===== src/rtl/sobel_edge_pkg.sv =====
// Shared pixel-stream definitions for the UART -> Sobel -> VGA frame path.
// Also holds the gradient helpers used by the edge detector.
package edge_pkg;
  localparam int COL_MAX   = 180;
  localparam int ROW_MAX   = 180;
  localparam int PIX_W     = 8;
  localparam int FRAME_PIX = COL_MAX * ROW_MAX;

  localparam logic [PIX_W-1:0] EDGE_ON  = 8'hFF;
  localparam logic [PIX_W-1:0] EDGE_OFF = 8'h00;

  typedef logic        [PIX_W-1:0] pix_t;
  typedef logic signed [10:0]      grad_t;
  typedef logic        [10:0]      mag_t;

  // (a + 2b + c) - (d + 2e + f); the worst case of +/-1020 fits in 11 signed bits
  function automatic grad_t sobel_diff(input pix_t a, input pix_t b, input pix_t c,
                                       input pix_t d, input pix_t e, input pix_t f);
    grad_t pos;
    grad_t neg;
    pos = $signed({3'b000, a}) + $signed({2'b00, b, 1'b0}) + $signed({3'b000, c});
    neg = $signed({3'b000, d}) + $signed({2'b00, e, 1'b0}) + $signed({3'b000, f});
    return pos - neg;
  endfunction

  function automatic mag_t abs_grad(input grad_t g);
    return g[10] ? mag_t'(-g) : mag_t'(g);
  endfunction
endpackage


===== src/rtl/sobel_edge_if.sv =====
// Pixel-in / edge-out stream bundle of the Sobel stage.
interface sobel_edge_if;
  import edge_pkg::*;

  pix_t pi_data;
  logic pi_flag;
  pix_t po_data;
  logic po_flag;
  logic po_frame_done;

  modport master (output pi_data, output pi_flag,
                  input  po_data, input  po_flag, input po_frame_done);
  modport slave  (input  pi_data, input  pi_flag,
                  output po_data, output po_flag, output po_frame_done);
endinterface


===== src/rtl/sobel_line_buf.sv =====
// One image line of storage: asynchronous read, synchronous write.
module sobel_line_buf #(
  parameter int DEPTH = 180,
  parameter int WIDTH = 8
) (
  input  logic                     clk,
  input  logic                     we,
  input  logic [$clog2(DEPTH)-1:0] addr,
  input  logic [WIDTH-1:0]         din,
  output logic [WIDTH-1:0]         dout
);
  logic [WIDTH-1:0] mem [DEPTH];

  always_ff @(posedge clk) begin
    if (we) begin
      mem[addr] <= din;
    end
  end

  // Same-cycle read returns the pre-write contents
  assign dout = mem[addr];
endmodule


===== src/rtl/sobel_edge.sv =====
// Streaming 3x3 Sobel edge detector: two line buffers, a 3x3 window,
// registered gradients and a threshold stage (3 cycles pixel-in to edge-out).
module sobel_edge #(
  parameter int         COL_MAX   = edge_pkg::COL_MAX,
  parameter int         ROW_MAX   = edge_pkg::ROW_MAX,
  parameter logic [10:0] THRESHOLD = 11'd100
) (
  input  logic         sys_clk,
  input  logic         sys_rst_n,
  sobel_edge_if.slave  io
);
  import edge_pkg::*;

  localparam int COL_W = $clog2(COL_MAX);
  localparam int ROW_W = $clog2(ROW_MAX);
  localparam logic [COL_W-1:0] COL_LAST = COL_W'(COL_MAX - 1);
  localparam logic [ROW_W-1:0] ROW_LAST = ROW_W'(ROW_MAX - 1);

  logic [COL_W-1:0] col_cnt_reg;
  logic [ROW_W-1:0] row_cnt_reg;
  logic             col_last;
  logic             row_last;

  assign col_last = (col_cnt_reg == COL_LAST);
  assign row_last = (row_cnt_reg == ROW_LAST);

  always_ff @(posedge sys_clk) begin
    if (!sys_rst_n) begin
      col_cnt_reg <= '0;
      row_cnt_reg <= '0;
    end else if (io.pi_flag) begin
      if (col_last) begin
        col_cnt_reg <= '0;
        row_cnt_reg <= row_last ? '0 : row_cnt_reg + 1'b1;
      end else begin
        col_cnt_reg <= col_cnt_reg + 1'b1;
      end
    end
  end

  // lb[0] holds row r-1, lb[1] holds row r-2; lb[1] is refilled from lb[0]
  pix_t lb_din  [2];
  pix_t lb_dout [2];

  assign lb_din[0] = io.pi_data;
  assign lb_din[1] = lb_dout[0];

  generate
    for (genvar gi = 0; gi < 2; gi++) begin : g_lb
      sobel_line_buf #(.DEPTH(COL_MAX), .WIDTH(PIX_W)) u_lb (
        .clk  (sys_clk),
        .we   (io.pi_flag),
        .addr (col_cnt_reg),
        .din  (lb_din[gi]),
        .dout (lb_dout[gi])
      );
    end
  endgenerate

  // win_reg[row][col]: row 0 = top (r-2), col 2 = newest column
  pix_t win_reg [3][3];
  pix_t new_col [3];
  logic v1_reg;
  logic last1_reg;

  assign new_col[0] = lb_dout[1];
  assign new_col[1] = lb_dout[0];
  assign new_col[2] = io.pi_data;

  always_ff @(posedge sys_clk) begin
    if (!sys_rst_n) begin
      for (int r = 0; r < 3; r++) begin
        for (int c = 0; c < 3; c++) begin
          win_reg[r][c] <= '0;
        end
      end
      v1_reg    <= 1'b0;
      last1_reg <= 1'b0;
    end else begin
      v1_reg    <= io.pi_flag && (col_cnt_reg >= COL_W'(2)) && (row_cnt_reg >= ROW_W'(2));
      last1_reg <= io.pi_flag && col_last && row_last;
      if (io.pi_flag) begin
        for (int r = 0; r < 3; r++) begin
          win_reg[r][0] <= win_reg[r][1];
          win_reg[r][1] <= win_reg[r][2];
          win_reg[r][2] <= new_col[r];
        end
      end
    end
  end

  grad_t gx_reg;
  grad_t gy_reg;
  logic  v2_reg;
  logic  last2_reg;

  always_ff @(posedge sys_clk) begin
    if (!sys_rst_n) begin
      gx_reg    <= '0;
      gy_reg    <= '0;
      v2_reg    <= 1'b0;
      last2_reg <= 1'b0;
    end else begin
      gx_reg    <= sobel_diff(win_reg[0][2], win_reg[1][2], win_reg[2][2],
                              win_reg[0][0], win_reg[1][0], win_reg[2][0]);
      gy_reg    <= sobel_diff(win_reg[2][0], win_reg[2][1], win_reg[2][2],
                              win_reg[0][0], win_reg[0][1], win_reg[0][2]);
      v2_reg    <= v1_reg;
      last2_reg <= v1_reg && last1_reg;
    end
  end

  mag_t mag;
  pix_t po_data_reg;
  logic po_flag_reg;
  logic po_frame_done_reg;

  assign mag = abs_grad(gx_reg) + abs_grad(gy_reg);

  always_ff @(posedge sys_clk) begin
    if (!sys_rst_n) begin
      po_data_reg       <= EDGE_OFF;
      po_flag_reg       <= 1'b0;
      po_frame_done_reg <= 1'b0;
    end else begin
      po_flag_reg       <= v2_reg;
      po_frame_done_reg <= last2_reg;
      if (v2_reg) begin
        po_data_reg <= (mag >= THRESHOLD) ? EDGE_ON : EDGE_OFF;
      end
    end
  end

  assign io.po_data       = po_data_reg;
  assign io.po_flag       = po_flag_reg;
  assign io.po_frame_done = po_frame_done_reg;
endmodule


===== src/flat_wrapper.sv =====
// flat-port wrapper written by rule: the top's interface ports become plain ports
module sobel_edge_flat import edge_pkg::*;
#(
  parameter int         COL_MAX   = edge_pkg::COL_MAX,
  parameter int         ROW_MAX   = edge_pkg::ROW_MAX,
  parameter logic [10:0] THRESHOLD = 11'd100
)
  (sys_clk, sys_rst_n, io_pi_data, io_pi_flag, io_po_data, io_po_flag, io_po_frame_done);
  sobel_edge_if io_i ();
  input  logic sys_clk;
  input  logic sys_rst_n;
  input wire logic [$bits(io_i.pi_data)-1:0] io_pi_data;
  input wire logic [$bits(io_i.pi_flag)-1:0] io_pi_flag;
  output wire logic [$bits(io_i.po_data)-1:0] io_po_data;
  output wire logic [$bits(io_i.po_flag)-1:0] io_po_flag;
  output wire logic [$bits(io_i.po_frame_done)-1:0] io_po_frame_done;
  assign io_i.pi_data = io_pi_data;
  assign io_i.pi_flag = io_pi_flag;
  assign io_po_data = io_i.po_data;
  assign io_po_flag = io_i.po_flag;
  assign io_po_frame_done = io_i.po_frame_done;
  sobel_edge #(.COL_MAX(COL_MAX), .ROW_MAX(ROW_MAX), .THRESHOLD(THRESHOLD)) u_core (.sys_clk(sys_clk), .sys_rst_n(sys_rst_n), .io(io_i));
endmodule

===== config.mk =====
export PLATFORM = asap7
export DESIGN_NAME = sobel_edge_flat
export DESIGN_NICKNAME = d
export VERILOG_FILES = /design/src/rtl/sobel_edge_pkg.sv /design/src/rtl/sobel_edge_if.sv /design/src/rtl/sobel_line_buf.sv /design/src/rtl/sobel_edge.sv /design/src/flat_wrapper.sv
export SDC_FILE = /design/constraint.sdc
export NUM_CORES = 2
export LEC_CHECK = 0
export BUFFER_PORTS_ARGS = -buffer_cell BUFx3_ASAP7_75t_R
export CAP_MARGIN = 5
export CORE_MARGIN = 1.5
export CORE_UTILIZATION = 68
export CORNER = WC
export CTS_CLUSTER_SIZE = 40
export DETAILED_ROUTE_END_ITERATION = 8
export GPL_ROUTABILITY_DRIVEN = 1
export PLACE_DENSITY = 0.95
export SETUP_SLACK_MARGIN = 5.0
export SYNTH_ARGS = -nofsm -noshare
export SYNTH_HDL_FRONTEND = slang
export SYNTH_SLANG_ARGS = --single-unit

===== constraint.sdc =====
# times in ps, capacitances in fF
create_clock -name sys_clk -period 1590 [get_ports sys_clk]
set_input_delay 0 -clock sys_clk [delete_from_list [all_inputs] [get_ports sys_clk]]
set_output_delay 0 -clock sys_clk [all_outputs]
set_load 2 [all_outputs]

==> reports/qor.yml <==
status: "finished clean"
yosys_warnings: 2
tns_ps: 0
antenna_left: 0
drtPass1Iterations: 6
yosys.area.top_type: "DFFHQNx1"
slew_viol_final: 0
cp_max_fo: 70
grt_setup_unrepaired: "no"
dp.cells: 15900
cts_max_level: 4
power_density_nw_per_um2: 1930
drive_gt1_share_pct: 22.8
maxCapViolCount: 0
wl_m4_mm: 8.89
post-route-min-period_ps: 1214
die_h_um: 58.3
netlist_instances: 16600
fin_skew_ps: 23.7
p_leak_nw: 27100
synth.area.top_cells: "DFFHQNx1 (42%), AO21x1 (14%), NOR2x1 (9.5%)"
min_path_type: "primary input to flip-flop"
wirelength_mm: 47.3
cp.required_ps: 1730
dr_wl_m3_mm: 23.2
relSlewSlack_pct: 10.7
min_from: "sys_rst_n"
worstMarginPinSlew_ps: 286
fp.coreArea_um2: 3040
cp_slowest_cell: "DFFHQNx3"
largest_reg_flops: 2880
finalSetupViolations: 0
wl_m2_mm: 13.7
irDropWorstVdd_mv: 1.16
hold_violations: 0
worst-path-buf-inv: 3
vias: 144000
io_buffers: 20
grt_max_degree: 97
fmax_mhz: 823
gp_congestion: 0.609
initial_utilization_pct: 68.3
cp_top_family: "simple AND/OR/NAND/NOR gates"
io_pins: 21
async_reset_ff_share_pct: 0
grt_pass1_vias: 127000
synth_area_per_cell_um2: 0.125
mostFrequentLayoutCells: "AO21x1 (3300), DFFHQNx1 (2998), NOR2x1 (2265)"
synth.distinct_cells: 37
yosysSeqAreaShare_pct: 42.2
path_class: "flip-flop to flip-flop"
drc: 0
die_area_um2: 3400
grt-ovfl-total: 0
cts_made_buffers: 162
clkTransAtPathRegs_ps: 23
final_cells: 16200
finalCritPeriodShare_pct: 76.4
die_x_um: 58.3
final_common_cell: "AO21x1"
cts_tree: "done"
crit_arrival_ps: 1354
path_cells: "BUFx5 -> BUFx6f -> OR2x2 -> OA211x2 -> OR3x1 -> OA211x2 -> OAI21x1 -> AND3x1 -> OR3x1 -> AND3x1 -> BUFx5 -> AO21x1"
viasPerCell: 8.84
cts.sinks: 3004
synth_area_um2: 2080
drt-initial-drc-count: 4240
grt_pass1_wl_mm: 70.4
syn-num-nets: 16700
wl_per_cell_um: 2.91
nFillCells: 12900
syn_to_final_growth_pct: 0.634
postCtsSetupBuffers: 0
r2r_setup_slack_ps: 376
rows: 204
synth_top_cell_area_share_pct: 42.2
postLayoutCoreUtil_pct: 68.7
cts_buffer_depth: 4
crit_path_start_kind: "flip-flop"
insertedDiodeCount: 0
critical_path.max_stage_delay_ps: 179
synth-main-ff-cell: "DFFHQNx1"
ys_ff_latch: 3004
root_buffer: "BUFx16f"
clk_latency_ps: 175
crit_path_end_kind: "flip-flop"
grt_use_total_pct: 16.0
final_net_count: 15600
hpwl_mm: 27.9
-- Yosys cell counts, types with 4 or more instances --
master / n
OR4x1: 16
AND4x1: 10
BUFx3: 197
AND2x2: 950
XNOR2x2: 54
AND3x1: 186
NOR2x1: 2265
FAx1: 54
OA211x2: 1106
AO21x1: 3300
OA21x2: 578
MAJx2: 42
OR2x2: 159
BUFx4f: 38
OAI22x1: 71
NAND2x1: 1293
OA33x2: 4
INVx1: 1000
AOI21x1: 71
AND5x1: 6
OAI21x1: 68
DFFHQNx1: 3004
AOI211x1: 19
BUFx6f: 22
AO221x1: 43
BUFx2: 1383
OR3x1: 654
XOR2x2: 26
AO32x1: 13
-- path summary, 6_finish.rpt --
| kind | to | cells after the start |
|---|---|---|
| min | u_core.io.po_data[6] | 7 |
| max | u_core.g_lb[1].u_lb.mem[134][3] | 12 |
| min reg2reg | u_core.io.po_frame_done | 1 |
| max reg2reg | u_core.g_lb[1].u_lb.mem[134][3] | 12 |
-- cell families after synthesis --
group | after synthesis | share of synthesized area [%]
AOI/OAI and AO/OA | 5285 | 24.9
xor gates and xnor gates | 80 | 0.618
adders and majority gates | 96 | 0.796
buffers and inverters | 2642 | 8.16
DFF | 3004 | 42.2
and+or+nand+nor | 5541 | 23.4
-- per-stage QoR --
stage               hold slack [ps]  power [mW]  area (µm²)  setup WS (ps)
finish                         19.1        4.03        2090            376
global route                   11.3        4.08        2090            406
CTS                            2.06        4.01        2090            471
detailed placement             72.8        2.52        2000            488
global placement               73.5        2.51        2000            492
floorplan                      63.7        2.47        2080            615
-- worst register-to-register path: cells and delay by family (launching register included) --
kind | cells | stage delay (ps)
AO/OA/AOI/OAI | 4 | 270
buffers and inverters | 3 | 314
flip-flops | 1 | 179
AND/OR/NAND/NOR | 5 | 421
-- routing by layer --
layer	global-route usage (%)	vias to the layer above	part of all wire [%]
M1	-	52600	-
M5	3.02	91	3.0
M3	33.5	13400	49
M6	0.0127	18	0.14
M4	5.07	1135	19
M2	36.1	76400	29
M7	0.210	-	0.16
-- final cells by class --
cell class                 instances  area (µm²)  share of cell area (%)
multi-input combinational      11000        1030                    49.4
tap                              614        17.9                   0.856
timing repair buffer             338        32.2                    1.54
clock buffer                     244        83.1                    3.98
clock inverter                    37        5.16                   0.247
sequential                      3004         876                    41.9
inverter                        1002        44.1                    2.11
-- timing repair --
| item | CTS | global route |
|---|---|---|
| endpoints found under the hold margin | 738 | 0 |
| hold buffers | 52 | 0 |
| setup endpoints to repair | 0 | 0 |
-- report_power, final --
part	internal [mW]	total [mW]	switching [mW]
registers	1.83	1.88	0.0413
logic	0.268	0.601	0.318
clock network	0.927	1.55	0.619
total	3.02	4.03	0.979
No activity file was read; power rests on OpenSTA's default activity.
